--- config.mk ---
export PLATFORM = asap7
export DESIGN_NAME = isp_ol_walker_flat
export DESIGN_NICKNAME = d
export VERILOG_FILES = /design/src/rtl/isp_ol_walker_if.sv /design/src/rtl/isp_ol_walker.sv /design/src/flat_wrapper.sv
export SDC_FILE = /design/constraint.sdc
export NUM_CORES = 1
export LEC_CHECK = 0
export ABC_CLOCK_PERIOD_IN_PS = 586
export BUFFER_PORTS_ARGS = -buffer_cell BUFx4_ASAP7_75t_R
export CORE_ASPECT_RATIO = 0.9
export CORE_MARGIN = 1.2
export CORE_UTILIZATION = 35
export CORNER = TC
export DETAILED_ROUTE_END_ITERATION = 8
export PLACE_DENSITY_LB_ADDON = 0.2
export SLEW_MARGIN = 5
export SYNTH_ARGS = -nofsm -noshare
export SYNTH_HDL_FRONTEND = slang
export SYNTH_SLANG_ARGS = --single-unit
--- constraint.sdc ---
# times in ps, capacitances in fF
create_clock -name clock -period 586 [get_ports clock]
set_input_delay 87.9 -clock clock [delete_from_list [all_inputs] [get_ports clock]]
set_output_delay 87.9 -clock clock [all_outputs]
set_load 2 [all_outputs]
--- src/rtl/isp_ol_walker_if.sv ---
// VRAM read port and primitive-descriptor handshake between the object-list
// walker (master) and its VRAM/parser neighbours (slave).
interface isp_ol_walker_if #(
    parameter int ADDR_W = 24
);
    logic              ol_vram_rd;
    logic [ADDR_W-1:0] ol_vram_addr;
    logic [31:0]       ol_vram_din;

    logic              prim_valid;
    logic              prim_ready;
    logic [ADDR_W-1:0] prim_addr;
    logic [1:0]        prim_type;
    logic [5:0]        prim_mask;
    logic [2:0]        prim_skip;
    logic              prim_shadow;

    modport master (
        output ol_vram_rd, ol_vram_addr,
        input  ol_vram_din,
        output prim_valid, prim_addr, prim_type, prim_mask, prim_skip, prim_shadow,
        input  prim_ready
    );

    modport slave (
        input  ol_vram_rd, ol_vram_addr,
        output ol_vram_din,
        input  prim_valid, prim_addr, prim_type, prim_mask, prim_skip, prim_shadow,
        output prim_ready
    );
endinterface

--- src/rtl/isp_ol_walker.sv ---
// Walks a PowerVR2 tile object list in VRAM and emits one descriptor per strip,
// array triangle or array quad for the downstream ISP parser.
module isp_ol_walker #(
    parameter int ADDR_W = 24
) (
    input  logic              clock,
    input  logic              reset,
    input  logic              start,
    input  logic [ADDR_W-1:0] ol_base,
    input  logic [ADDR_W-1:0] param_base,
    output logic              busy,
    output logic              done,
    output logic              err,
    isp_ol_walker_if.master   bus
);

    typedef enum logic [2:0] {
        S_IDLE, S_FETCH, S_WAIT, S_DECODE, S_EMIT, S_DONE
    } state_t;

    typedef enum logic [1:0] {
        K_STRIP, K_ARRAY, K_LINK, K_RESERVED
    } kind_t;

    localparam logic [1:0] T_STRIP = 2'd0;
    localparam logic [1:0] T_TRI   = 2'd1;
    localparam logic [1:0] T_QUAD  = 2'd2;

    state_t            state, state_n;
    logic [ADDR_W-1:0] ptr;
    logic [ADDR_W-1:0] addr_q;
    logic [7:0]        stride_q;
    logic [4:0]        count_q;
    logic [1:0]        type_q;
    logic [5:0]        mask_q;
    logic [2:0]        skip_q;
    logic              shadow_q;
    logic              err_flag;

    logic [31:0]       w;
    kind_t             d_kind;
    logic [4:0]        d_count;
    logic [3:0]        d_vwords;
    logic [7:0]        d_stride;
    logic [ADDR_W-1:0] d_addr;
    logic [ADDR_W-1:0] d_link;

    assign w = bus.ol_vram_din;

    // Classification of the word returned for the current FETCH.
    // NOTE: every combinational output gets a default first so no path can infer a latch.
    always_comb begin
        d_kind = K_STRIP;
        if (w[31]) begin
            unique case (w[30:29])
                2'b00, 2'b01: d_kind = K_ARRAY;
                2'b11:        d_kind = K_LINK;
                default:      d_kind = K_RESERVED;
            endcase
        end
        d_count  = w[31] ? ({1'b0, w[28:25]} + 5'd1) : 5'd1;
        d_vwords = 4'd3 + {1'b0, w[23:21]};
        d_stride = w[29] ? (8'd12 + 8'd16 * {4'd0, d_vwords})
                         : (8'd12 + 8'd12 * {4'd0, d_vwords});
        d_addr   = param_base + ADDR_W'({w[20:0], 2'b00});
        d_link   = ADDR_W'(w[23:0] & 24'hFF_FFFC);
    end

    always_ff @(posedge clock) begin
        if (reset) state <= S_IDLE;
        else       state <= state_n;
    end

    always_comb begin
        state_n = state;
        unique case (state)
            S_IDLE:   if (start) state_n = S_FETCH;
            S_FETCH:  state_n = S_WAIT;
            S_WAIT:   state_n = S_DECODE;
            S_DECODE: begin
                unique case (d_kind)
                    K_STRIP:    state_n = (w[30:25] == 6'd0) ? S_FETCH : S_EMIT;
                    K_ARRAY:    state_n = S_EMIT;
                    K_LINK:     state_n = w[28] ? S_DONE : S_FETCH;
                    K_RESERVED: state_n = S_DONE;
                    default:    state_n = S_DONE;
                endcase
            end
            S_EMIT:   if (bus.prim_ready && count_q == 5'd1) state_n = S_FETCH;
            S_DONE:   state_n = S_IDLE;
            default:  state_n = S_IDLE;
        endcase
    end

    always_comb begin
        busy            = (state != S_IDLE);
        done            = (state == S_DONE);
        err             = (state == S_DONE) && err_flag;
        bus.prim_valid  = (state == S_EMIT);
        bus.prim_addr   = addr_q;
        bus.prim_type   = type_q;
        bus.prim_mask   = mask_q;
        bus.prim_skip   = skip_q;
        bus.prim_shadow = shadow_q;
    end

    // NOTE: sequential state uses non-blocking assignments so every register samples pre-edge values.
    always_ff @(posedge clock) begin
        if (reset) begin
            ptr              <= '0;
            addr_q           <= '0;
            stride_q         <= '0;
            count_q          <= '0;
            type_q           <= '0;
            mask_q           <= '0;
            skip_q           <= '0;
            shadow_q         <= 1'b0;
            err_flag         <= 1'b0;
            bus.ol_vram_rd   <= 1'b0;
            bus.ol_vram_addr <= '0;
        end else begin
            bus.ol_vram_rd <= (state == S_FETCH);
            unique case (state)
                S_IDLE: if (start) begin
                    ptr      <= ol_base & ~ADDR_W'(3);
                    err_flag <= 1'b0;
                end
                S_FETCH: bus.ol_vram_addr <= ptr;
                S_DECODE: begin
                    addr_q   <= d_addr;
                    stride_q <= d_stride;
                    count_q  <= d_count;
                    skip_q   <= w[23:21];
                    shadow_q <= w[24];
                    mask_q   <= w[31] ? 6'h3F : w[30:25];
                    type_q   <= !w[31] ? T_STRIP : (w[29] ? T_QUAD : T_TRI);
                    unique case (d_kind)
                        K_STRIP:    if (w[30:25] == 6'd0) ptr <= ptr + ADDR_W'(4);
                        K_LINK:     if (!w[28]) ptr <= d_link;
                        K_RESERVED: err_flag <= 1'b1;
                        default:    ;
                    endcase
                end
                S_EMIT: if (bus.prim_ready) begin
                    count_q <= count_q - 5'd1;
                    addr_q  <= addr_q + ADDR_W'(stride_q);
                    if (count_q == 5'd1) ptr <= ptr + ADDR_W'(4);
                end
                default: ;
            endcase
        end
    end

endmodule

--- src/flat_wrapper.sv ---
// flat-port wrapper written by rule: the top's interface ports become plain ports
module isp_ol_walker_flat 
#(
    parameter int ADDR_W = 24
)
  (clock, reset, start, ol_base, param_base, busy, done, err, bus_ol_vram_rd, bus_ol_vram_addr, bus_ol_vram_din, bus_prim_valid, bus_prim_addr, bus_prim_type, bus_prim_mask, bus_prim_skip, bus_prim_shadow, bus_prim_ready);
  isp_ol_walker_if #(.ADDR_W(ADDR_W)) bus_i ();
  input  logic clock;
  input  logic reset;
  input  logic start;
  input  logic [ADDR_W-1:0] ol_base;
  input  logic [ADDR_W-1:0] param_base;
  output logic busy;
  output logic done;
  output logic err;
  output wire logic [$bits(bus_i.ol_vram_rd)-1:0] bus_ol_vram_rd;
  output wire logic [$bits(bus_i.ol_vram_addr)-1:0] bus_ol_vram_addr;
  input wire logic [$bits(bus_i.ol_vram_din)-1:0] bus_ol_vram_din;
  output wire logic [$bits(bus_i.prim_valid)-1:0] bus_prim_valid;
  output wire logic [$bits(bus_i.prim_addr)-1:0] bus_prim_addr;
  output wire logic [$bits(bus_i.prim_type)-1:0] bus_prim_type;
  output wire logic [$bits(bus_i.prim_mask)-1:0] bus_prim_mask;
  output wire logic [$bits(bus_i.prim_skip)-1:0] bus_prim_skip;
  output wire logic [$bits(bus_i.prim_shadow)-1:0] bus_prim_shadow;
  input wire logic [$bits(bus_i.prim_ready)-1:0] bus_prim_ready;
  assign bus_ol_vram_rd = bus_i.ol_vram_rd;
  assign bus_ol_vram_addr = bus_i.ol_vram_addr;
  assign bus_i.ol_vram_din = bus_ol_vram_din;
  assign bus_prim_valid = bus_i.prim_valid;
  assign bus_prim_addr = bus_i.prim_addr;
  assign bus_prim_type = bus_i.prim_type;
  assign bus_prim_mask = bus_i.prim_mask;
  assign bus_prim_skip = bus_i.prim_skip;
  assign bus_prim_shadow = bus_i.prim_shadow;
  assign bus_i.prim_ready = bus_prim_ready;
  isp_ol_walker #(.ADDR_W(ADDR_W)) u_core (.clock(clock), .reset(reset), .start(start), .ol_base(ol_base), .param_base(param_base), .busy(busy), .done(done), .err(err), .bus(bus_i));
endmodule
* Yosys cells after proc, flatten, opt, wreduce, memory -nomap -nowiden
Cells that the tools add are included.
W data, S select, Z words.
** Cells by class
- Muxes and demuxes :: 27
- Multiply operators :: 1
- Add/subtract/negate cells :: 8
- Eq/ne operators :: 19
- Reduce and logical (&&, ||, !) cells :: 15
** Operators with widths (number)
- $mux W24 :: 6
- $pmux W24 S2 :: 2
- $pmux W24 S3 :: 1
- $add A24 B23 Y24 :: 1
- $add A24 B3 Y24 const B :: 1
- $add A24 B8 Y24 :: 1
- $add A4 B8 Y8 const A :: 2
- $pmux W3 S5 :: 1
- $mux W3 :: 4
- $pmux W3 S4 :: 1
- $mux W5 :: 2
- $pmux W5 S2 :: 1
- $mux W8 :: 1
- $reduce_and A7 Y1 :: 1
- $eq A2 B2 Y1 const B :: 3
- $eq A3 B2 Y1 const B :: 2
- $eq A3 B3 Y1 const B :: 2
- $logic_not A6 Y1 :: 1
- $mul A2 B4 Y6 const A :: 1
- $mux W2 :: 3
- $mux W6 :: 1
- $ne A2 B1 Y1 const B :: 3
- $ne A3 B2 Y1 const B :: 2
- $reduce_bool A3 Y1 :: 2
- 18 further kinds :: 25
** Storage, ports and cells
- Logic and storage cells :: 82
- Bits of input ports :: 84
- Register bits after elaboration :: 102
- Output and inout port bits :: 65

* Logic depth before layout (Yosys ltp)
Gate-level depths: netlist of run 1.
- Depth after elaboration :: 7
- Depth in mapped cells :: 13
- Depth with buffers taken out :: 12

* Worst setup path before layout of run 1
Ideal clock, no wire load.
- Kind :: register to register
- Start point :: reg u_core.ptr[4]
- End point :: reg u_core.ptr[23]
- Clock period less this slack :: 467.3 ps
- Data required time :: 579.2 ps
- Arrival :: 460.5 ps
- Buffers on the path :: 0
- Library setup time :: 6.8 ps
- Stages on the path, launching flop included :: 10
- Setup slack :: 118.7 ps
- Path through :: DFFHQNx1 OR5x1 OR5x1 OR4x1 OR3x1 OR3x1 OR5x1 XNOR2x1 AO21x1 OA211x2
** Between the ends
- Longest elaborated chain between the ends :: 4
- Elaborated cells on any way between the ends :: 6
- Those cells by class :: add/sub: 1; mux: 5
** Ends and longest elaborated chain
- start, declared :: RTL line isp_ol_walker.sv:30 : logic [ADDR_W-1:0] ptr;
- start signal, assigned :: RTL line isp_ol_walker.sv:125 : ptr <= ol_base & ~ADDR_W'(3);
- start signal, assigned :: RTL line isp_ol_walker.sv:138 : K_STRIP: if (w[30:25] == 6'd0) ptr <= ptr + ADDR_W'(4);
- start signal, assigned :: RTL line isp_ol_walker.sv:139 : K_LINK: if (!w[28]) ptr <= d_link;
- $add A24 B3 Y24 * :: RTL line isp_ol_walker.sv:138, isp_ol_walker.sv:147
- $mux W24 (on tied branches) :: RTL line isp_ol_walker.sv:138, isp_ol_walker.sv:147
- $pmux W24 S2 / $mux W24 (equally long branches) :: RTL line isp_ol_walker.sv:137, isp_ol_walker.sv:144
- $pmux W24 S3 * :: RTL line isp_ol_walker.sv:123 : unique case (state)
Mark *: on every way between the ends. The rest lies on a longest branch, timed or not. The select of a mux whose other input is x is not followed.
A chain may end at the register's enable or synchronous reset.

* Worst setup path in the final report of run 1
- Start point :: reg u_core.state[0]
- End point :: out bus_prim_valid
** Between the ends
- Longest elaborated chain between the ends :: 1
** Ends and longest elaborated chain
- start, declared :: RTL line isp_ol_walker.sv:29 : state_t state, state_n;
- start signal, assigned :: RTL line isp_ol_walker.sv:71 : else state <= state_n;
- $eq A3 B3 Y1 :: RTL line isp_ol_walker.sv:99 : bus.prim_valid = (state == S_EMIT);
- end, declared :: RTL line flat_wrapper.sv:19 : output wire logic [$bits(bus_i.prim_valid)-1:0] bus_prim_valid;
Every way passes these cells.

==> results of run 1 <==
[routing by layer]
layer / up-vias / global-route usage, % / share of wire (%)
M1: 3138 / - / -
M2: 4496 / 20.4 / 43
M3: 414 / 15.2 / 45
M4: 74 / 3.18 / 8.9
M5: 0 / 1.85 / 3.0
M6: 0 / 0 / 0
M7: - / 0 / 0
[worst paths after layout]
check / endpoint / from / cells after the start / slack, ps
worst min-delay path: u_core.err_flag / start / 3 / 53
worst max register to register: u_core.ptr[23] / u_core.ptr[2] / 9 / 86
worst max-delay path: bus_prim_valid / u_core.state[0] / 5 / 84
worst min register to register: u_core.stride_q[5] / u_core.stride_q[5] / 1 / 67
[synthesized netlist by cell type, types with 3 or more instances]
cell type / count / area share, %
OA21x2: 22 / 2.2
AND3x1: 29 / 2.5
INVx1: 102 / 4.4
AO22x1: 6 / 0.78
OR4x1: 15 / 1.5
AOI211x1: 8 / 1.4
AO21x1: 64 / 5.5
AOI21x1: 12 / 1.4
OR3x1: 33 / 2.9
OR2x2: 13 / 1.1
XNOR2x2: 23 / 3.7
MAJx2: 34 / 4.4
DFFHQNx1: 96 / 28
AND4x1: 8 / 0.81
BUFx2: 54 / 3.9
AOI22x1: 9 / 1.3
OAI22x1: 3 / 0.43
XOR2x2: 29 / 4.6
NAND3x1: 3 / 0.48
OAI21x1: 17 / 2.0
AO32x1: 9 / 1.0
NOR2x1: 26 / 2.3
NAND2x1: 54 / 4.7
AO221x1: 24 / 3.5
OR5x1: 7 / 0.81
OA211x2: 66 / 7.6
AND2x2: 54 / 4.7
[through the flow]
step,util [%],setup WS (ps)
global placement,40.8,94.9
CTS,41.6,84.6
global route,41.6,69.9
detailed placement,40.8,92.3
finish,41.6,83.6
floorplan,-,119
[area by class of cell]
| type | instances | share of cell area (%) |
|---|---|---|
| inverters | 103 | 3.84 |
| flip-flops and latches | 96 | 23.7 |
| well taps | 118 | 2.91 |
| multi-input cells | 579 | 54.5 |
| clock inverters | 1 | 0.0988 |
| repair buffers | 151 | 13.0 |
| tie cells | 2 | 0.0741 |
| clock buffers | 14 | 1.89 |
[critical path, stage by stage, from the launching register on]
cell	delay, ps
DFFHQNx1	77
NAND2x1	37
OR2x2	67
INVx2	40
BUFx3	59
BUFx4	53
[logic make-up after synthesis]
group,after synthesis,synth area share [%]
adder cells (fa/ha/maj),36,4.83
XOR/XNOR,54,8.61
flip-flops,96,27.7
AO/OA/AOI/OAI,247,28.6
other,1,0.0434
AND/OR/NAND/NOR,242,21.7
buffers and inverters,158,8.47
[flip-flops by register name, indices dropped and copies added, names as in the netlist]
register and flops:
u_core.err_flag 1, u_core.stride_q 6, u_core.bus.prim_skip 3, u_core.bus.prim_shadow 1, u_core.ptr 22, u_core.bus.prim_mask 6, u_core.bus.prim_type 2, u_core.bus.ol_vram_addr 22
u_core.count_q 5, u_core.state 3, u_core.bus.ol_vram_rd 1, u_core.bus.prim_addr 24
[power groups by stage]
stage          registers (mW)  clock network (mW)  logic (mW)
2_1_floorplan           0.342                   0       0.284
3_3_place_gp            0.353                   0       0.381
3_5_place_dp            0.353                   0       0.381
4_1_cts                 0.344               0.150       0.383
5_1_grt                 0.348               0.156       0.400
6_report                0.343               0.148       0.380
==> impl_metrics.py, run 1 <==
metrics = {
    "status": {
        "run_status": "finished clean",
    },
    "place": {
        "dp_hpwl_um": 1940,
        "gp_congestion": 0.545,
        "io_buffer_count": 144,
        "dp_cells": 1049,
        "place_area_um2": 116,
    },
    "power": {
        "clkPwrFrac_pct": 17.0,
        "p_comb_share_pct": 43.6,
        "p_sw_mw": 0.301,
        "power_density_nw_per_um2": 7380,
        "ir_worst_vdd_mv": 2.00,
        "power_mw": 0.871,
        "p_leak_nw": 111,
        "p_sw_share_pct": 34.6,
        "seq_power_share_pct": 39.4,
        "p_int_mw": 0.570,
    },
    "timing": {
        "setup-violations-final": 0,
        "max_freq_ghz": 1.99,
        "hold_slack_ps": 53.1,
        "finalCritPeriodShare_pct": 85.7,
        "rsz0062_at_grt": "false",
        "clock-skew-final_ps": 5.50,
        "setup_tns_ps": 0,
        "slew_headroom_pct": 35.0,
        "final_period_minus_worst_setup_slack_ps": 502,
        "slew_violations": 0,
        "hold_violations": 0,
        "tightest_slew_ps": 208,
    },
    "synthesis": {
        "seq_area_frac_synth_pct": 27.7,
        "syn-instance-count": 834,
        "syn_avg_cell_area_um2": 0.121,
        "yosysUniqueCellTypes": 36,
        "yosys_warnings": 1,
        "netlist_area_um2": 101,
        "ys_seq_elements": 96,
        "synth_top_flop_cell": "DFFHQNx1",
        "async_flop_share_pct": 0,
    },
    "finish": {
        "regArea_um2": 28.0,
        "area_growth_syn_to_layout_pct": 17.0,
        "mostFrequentLayoutCells": "BUFx4 (153), INVx1 (101), DFFHQNx1 (96)",
        "layout_commonest_cell": "BUFx4",
        "fin_cells": 1064,
        "fin_nets": 1028,
        "antennaDiodeCount": 0,
        "multiInputGateArea_um2": 64.3,
        "drive_gt1_share_pct": 43.8,
        "num-fill-cells": 1547,
        "finalInstanceArea_um2": 118,
    },
    "routing": {
        "vias": 8122,
        "vias_per_cell": 7.63,
        "dr_wl_m3_um": 1160,
        "wl_per_cell_um": 2.44,
        "first_iter_violations": 261,
        "drc": 0,
        "wl_um": 2590,
        "dr.pass1.iters": 4,
        "drt-m2-wl_um": 1130,
        "ant_nets": 0,
        "wl_m4_um": 231,
    },
    "floorplan": {
        "die-area_um2": 376,
        "die_h_um": 18.5,
        "die_w_um": 20.3,
        "row_count": 59,
        "core_area_um2": 284,
        "start_util_pct": 35.5,
        "io_pins": 149,
    },
    "clock_network": {
        "clock-sinks": 96,
        "cts_hold_buf": 0,
        "cts_resized": 0,
        "clkTransAtPathRegs_ps": 30,
        "clock_latency_ps": 69,
        "clockBufferDepth": 2,
        "numCtsBuffers": 9,
        "cts_tree": "built",
        "htreeDepth": 3,
        "postCtsSetupRepairBufs": 0,
        "cts-root-buf": "BUFx4",
    },
    "global_routing": {
        "grt_pass1_vias": 7282,
        "grt_max_degree": 41,
        "grt_pass1_wl_um": 3950,
        "track_usage_pct": 8.29,
        "grt-ovfl-total": 0,
    },
    "run": {
        "drv_cap": 0,
    },
    "worst_hold_path": {
        "hp-class": "input pin to register",
    },
    "worst_setup_path": {
        "critical_path_class": "register to output port",
        "cp_max_fo": 38,
        "startpoint_type": "register",
        "required_ps": 498,
        "critPathArrivalTime_ps": 415,
        "critical_path.endpoint_type": "output port",
    },
}
Note: power is estimated with default switching activity, not from simulation.
==> run 2, diff against run 1 <==
--- a/config.mk
+++ b/config.mk
@@ -11,6 +11,7 @@
 export CORE_MARGIN = 1.2
 export CORE_UTILIZATION = 35
 export CORNER = TC
+export CTS_BUF_LIST = BUFx4_ASAP7_75t_R BUFx8_ASAP7_75t_R
 export DETAILED_ROUTE_END_ITERATION = 8
 export PLACE_DENSITY_LB_ADDON = 0.2
 export SLEW_MARGIN = 5
==> run 2 against run 1 <==
Net effect: final cell count stayed put; core utilization fell by 0.26 points; sequential power barely moved; cell area shrank 0.62%; critical endpoint unchanged; clock-buffer cell count down 3; critical path depth stayed put.
==> impl_metrics.py, run 2 (synthesis results as in run 1) <==
metrics = {
    "routing": {
        "dr.pass1.iters": 4,
        "wl_um": 2590,
        "first_iter_violations": 213,
        "wl_per_cell_um": 2.44,
        "vias_per_cell": 7.62,
        "ant_nets": 0,
        "drc": 0,
        "vias": 8109,
    },
    "worst_setup_path": {
        "reg2reg_from": "u_core.ptr[2]",
        "r2r_slack_ps": 86,
        "startpoint": "u_core.state[0]",
        "worstReg2RegEnd": "u_core.ptr[23]",
        "crit_path_cell_trace": "NAND2x1 > OR2x2 > INVx2 > BUFx3 > BUFx4",
        "crit_slowest_cell": "DFFHQNx1",
        "slowest_delay_ps": 78,
        "required_ps": 498,
        "cp-endpoint": "bus_prim_valid",
        "cp_max_fo": 38,
        "startpoint_type": "register",
        "critical_path_class": "register to output port",
        "worst_r2r_path_depth": 9,
        "critical_path.endpoint_type": "output port",
        "critPathArrivalTime_ps": 415,
    },
    "floorplan": {
        "die-area_um2": 376,
        "start_util_pct": 35.5,
        "row_count": 59,
        "core_area_um2": 284,
        "io_pins": 149,
        "die_h_um": 18.5,
        "die_w_um": 20.3,
    },
    "timing": {
        "setup-violations-final": 0,
        "max_freq_ghz": 1.99,
        "rsz0062_at_grt": "false",
        "slew_headroom_pct": 36.3,
        "setup_tns_ps": 0,
        "finalCritPeriodShare_pct": 85.9,
        "clock-skew-final_ps": 5.30,
        "hold_violations": 0,
        "slew_violations": 0,
        "tightest_slew_ps": 204,
        "final_period_minus_worst_setup_slack_ps": 503,
    },
    "finish": {
        "antennaDiodeCount": 0,
        "num-fill-cells": 1557,
        "regArea_um2": 28.0,
        "mostFrequentLayoutCells": "BUFx4 (153), INVx1 (101), DFFHQNx1 (96)",
        "layout_commonest_cell": "BUFx4",
        "fin_nets": 1028,
        "drive_gt1_share_pct": 43.8,
        "area_growth_syn_to_layout_pct": 16.3,
        "finalInstanceArea_um2": 117,
        "multiInputGateArea_um2": 64.3,
        "largest_register_ffs": 24,
    },
    "status": {
        "run_status": "finished clean",
    },
    "power": {
        "p_leak_nw": 110,
        "power_density_nw_per_um2": 7130,
        "power_mw": 0.837,
        "ir_worst_vdd_mv": 1.79,
    },
    "place": {
        "place_area_um2": 116,
        "io_buffer_count": 144,
        "gp_congestion": 0.545,
        "dp_hpwl_um": 1940,
    },
    "worst_hold_path": {
        "hp-class": "input pin to register",
        "min_from": "start",
    },
    "clock_network": {
        "clock_latency_ps": 69,
        "clockBufferDepth": 2,
        "numCtsBuffers": 9,
        "clkTransAtPathRegs_ps": 30,
        "cts_tree": "built",
        "htreeDepth": 3,
        "clock-sinks": 96,
        "cts_hold_buf": 0,
        "cts-root-buf": "BUFx4",
        "postCtsSetupRepairBufs": 0,
        "cts_resized": 0,
    },
    "global_routing": {
        "grt_pass1_wl_um": 3940,
        "track_usage_pct": 8.30,
        "grt_pass1_vias": 7278,
        "grt-ovfl-total": 0,
        "grt_max_degree": 41,
    },
    "run": {
        "drv_cap": 0,
    },
}
run 2: critical path, delay by kind of cell, from the launching register on:
family / cells / cell delay (ps)
buffers and inverters: 3 / 153
AND/OR/NAND/NOR: 2 / 105
flip-flops: 1 / 78
run 2: area by class of cell:
type / count / area share (%)
inverter: 103 / 3.86
multi-input combinational: 579 / 54.8
tie: 2 / 0.0746
sequential: 96 / 23.9
tap: 118 / 2.93
clock inverter: 4 / 0.298
timing repair buffer: 151 / 13.1
clock buffer: 11 / 1.08
run 2: how the worst min path moves through the flow:
stage | cells past startpoint | endpoint | slack (ps)
6_report | 3 | u_core.err_flag | 53
5_1_grt | 3 | u_core.err_flag | 48
4_1_cts | 3 | u_core.err_flag | 49
3_5_place_dp | 1 | u_core.stride_q[5] | 68
3_3_place_gp | 1 | u_core.stride_q[5] | 68
2_1_floorplan | 2 | u_core.err_flag | 64
run 2: routing by layer:
| layer | track usage, % | vias to the layer above | wire length [µm] |
|---|---|---|---|
| M1 | - | 3138 | - |
| M2 | 20.4 | 4495 | 1130 |
| M3 | 15.2 | 400 | 1160 |
| M4 | 3.18 | 76 | 226 |
| M5 | 1.92 | 0 | 79 |
| M6 | 0 | 0 | 0 |
| M7 | 0 | - | 0 |
run 2: metrics by stage:
step	worst slack [ps]	std cells	hold slack, ps	util, %
2_1_floorplan	119	835	64.1	-
3_3_place_gp	94.9	1049	68.5	40.8
3_5_place_dp	92.3	1049	68.1	40.8
4_1_cts	84.3	1064	49.3	41.3
5_1_grt	69.1	1064	48.3	41.3
6_report	82.6	1064	53.0	41.3
run 2: report_power, final:
group,switching (mW),internal (mW),total [mW]
Clock,0.0714,0.0426,0.114
Sequential,0.0510,0.292,0.343
Combinational,0.178,0.202,0.380
Total,0.301,0.536,0.837
==> run 3, diff against run 2 <==
--- a/config.mk
+++ b/config.mk
@@ -14,6 +14,7 @@
 export CTS_BUF_LIST = BUFx4_ASAP7_75t_R BUFx8_ASAP7_75t_R
 export DETAILED_ROUTE_END_ITERATION = 8
 export PLACE_DENSITY_LB_ADDON = 0.2
+export REMOVE_ABC_BUFFERS = 1
 export SLEW_MARGIN = 5
 export SYNTH_ARGS = -nofsm -noshare
 export SYNTH_HDL_FRONTEND = slang
==> run 3 against run 2 <==
Net effect: hold slack worse by 2.6 ps; cell area about the same; die area unchanged; critical endpoint is now u_core.ptr[23]; global-route usage down 0.069 points; sequential share of layout area about the same; critical path type is now register to register.
==> impl_metrics.py, run 3 (synthesis results as in run 1) <==
metrics = {
    "routing": {
        "wl_per_cell_um": 2.42,
        "vias": 8001,
        "ant_nets": 0,
        "dr.pass1.iters": 3,
        "wl_m4_um": 250,
        "vias_per_cell": 7.51,
        "wl_um": 2580,
        "first_iter_violations": 213,
        "drt-m2-wl_um": 1100,
        "dr_wl_m3_um": 1160,
        "drc": 0,
    },
    "finish": {
        "fin_util_pct": 41.3,
        "fin_cells": 1065,
        "fin_nets": 1028,
        "layout_commonest_cell": "BUFx4",
        "area_growth_syn_to_layout_pct": 16.3,
        "largest_register_ffs": 24,
        "finalInstanceArea_um2": 117,
        "mostFrequentLayoutCells": "BUFx4 (154), INVx1 (101), DFFHQNx1 (96)",
        "num-fill-cells": 1486,
        "antennaDiodeCount": 0,
        "drive_gt1_share_pct": 43.8,
    },
    "worst_setup_path": {
        "cp_max_fo": 7,
        "slowest_delay_ps": 79,
        "required_ps": 654,
        "critical_path.top_delay_family": "simple AND/OR/NAND/NOR gates",
        "critical_path_class": "register to register",
        "startpoint": "u_core.ptr[2]",
        "startpoint_type": "register",
        "crit_slowest_cell": "DFFHQNx1",
        "crit_path_cell_trace": "OR5x1 > OR5x1 > OR4x1 > OR3x1 > OR3x1 > OR5x1 > XNOR2x1 > AO21x1 > OA211x2",
        "critPathArrivalTime_ps": 571,
        "crit_top_cell": "OR5x1",
        "critical_path.endpoint_type": "register",
        "reg2reg_from": "u_core.ptr[2]",
        "worst-path-buf-inv": 0,
    },
    "global_routing": {
        "grt_pass1_vias": 7257,
        "grt-ovfl-total": 0,
        "grt_max_degree": 58,
        "track_usage_pct": 8.23,
        "grt_pass1_wl_um": 3940,
    },
    "clock_network": {
        "numCtsBuffers": 9,
        "postCtsSetupRepairBufs": 0,
        "clock_latency_ps": 69,
        "cts_hold_buf": 0,
        "cts_resized": 0,
        "htreeDepth": 3,
        "clockBufferDepth": 2,
        "cts-root-buf": "BUFx4",
        "clock-sinks": 96,
        "clkTransAtPathRegs_ps": 32,
        "cts_tree": "built",
    },
    "timing": {
        "finalCritPeriodShare_pct": 85.8,
        "clock-skew-final_ps": 5.57,
        "slew_headroom_pct": 30.7,
        "final_period_minus_worst_setup_slack_ps": 503,
        "tightest_slew_ps": 222,
        "hold_violations": 0,
        "setup_tns_ps": 0,
        "rsz0062_at_grt": "false",
        "slew_violations": 0,
        "max_freq_ghz": 1.99,
        "setup-violations-final": 0,
    },
    "floorplan": {
        "die_h_um": 18.5,
        "start_util_pct": 35.5,
        "die_w_um": 20.3,
        "row_count": 59,
        "core_area_um2": 284,
        "io_pins": 149,
        "die-area_um2": 376,
    },
    "place": {
        "dp_cells": 1049,
        "dp_hpwl_um": 1900,
        "place_area_um2": 116,
        "gp_congestion": 0.538,
        "io_buffer_count": 144,
    },
    "worst_hold_path": {
        "hp-class": "input pin to register",
        "min_from": "start",
    },
    "power": {
        "power_density_nw_per_um2": 7090,
        "ir_worst_vdd_mv": 1.55,
        "p_leak_nw": 110,
        "power_mw": 0.831,
    },
    "status": {
        "run_status": "finished clean",
    },
    "run": {
        "drv_cap": 0,
    },
}
[run 3: cell count changes in the layout (fill, tap and decap cells not counted), sizes merged]
cell,delta
INV,+1
[run 3: per-stage QoR]
step           setup WS [ps]  hold WS (ps)
2_1_floorplan            110          63.2
3_3_place_gp            89.4          66.3
3_5_place_dp            87.4          67.3
4_1_cts                 85.0          47.5
5_1_grt                 70.7          46.0
6_report                83.5          50.4
[run 3: layer usage]
| layer | global-route usage [%] | vias to the layer above | part of all wire [%] |
|---|---|---|---|
| M1 | - | 3139 | - |
| M2 | 19.5 | 4371 | 43 |
| M3 | 15.4 | 422 | 45 |
| M4 | 3.54 | 69 | 9.7 |
| M5 | 1.83 | 0 | 2.7 |
| M6 | 0 | 0 | 0 |
| M7 | 0 | - | 0 |
[run 3: path summary, 6_finish.rpt]
path / slack [ps] / depth (start not counted) / end
worst max-delay path: 83 / 9 / u_core.ptr[23]
worst min-delay path: 50 / 3 / u_core.err_flag
worst max register to register: 83 / 9 / u_core.ptr[23]
worst min register to register: 66 / 2 / u_core.err_flag
[run 3: worst reg2reg max path, stage by stage, from the launching register on]
cell      delay, ps
DFFHQNx1         79
OR5x1            64
OR5x1            65
OR4x1            58
OR3x1            46
OR3x1            51
OR5x1            60
XNOR2x1          24
AO21x1           20
OA211x2          35
[run 3: layout make-up]
type / instances / area [µm²] / area share [%]
sequential: 96 / 28.0 / 23.9
inverter: 103 / 4.53 / 3.87
clock buffer: 11 / 1.20 / 1.02
tap: 118 / 3.44 / 2.93
tie: 2 / 0.0875 / 0.0746
clock inverter: 5 / 0.379 / 0.323
timing repair buffer: 151 / 15.4 / 13.1
multi-input combinational: 579 / 64.3 / 54.8
[run 3: report_power, final]
part	switching, mW	internal [mW]	total [mW]
sequential	0.0492	0.292	0.341
combinational	0.177	0.202	0.378
clock	0.0715	0.0400	0.112
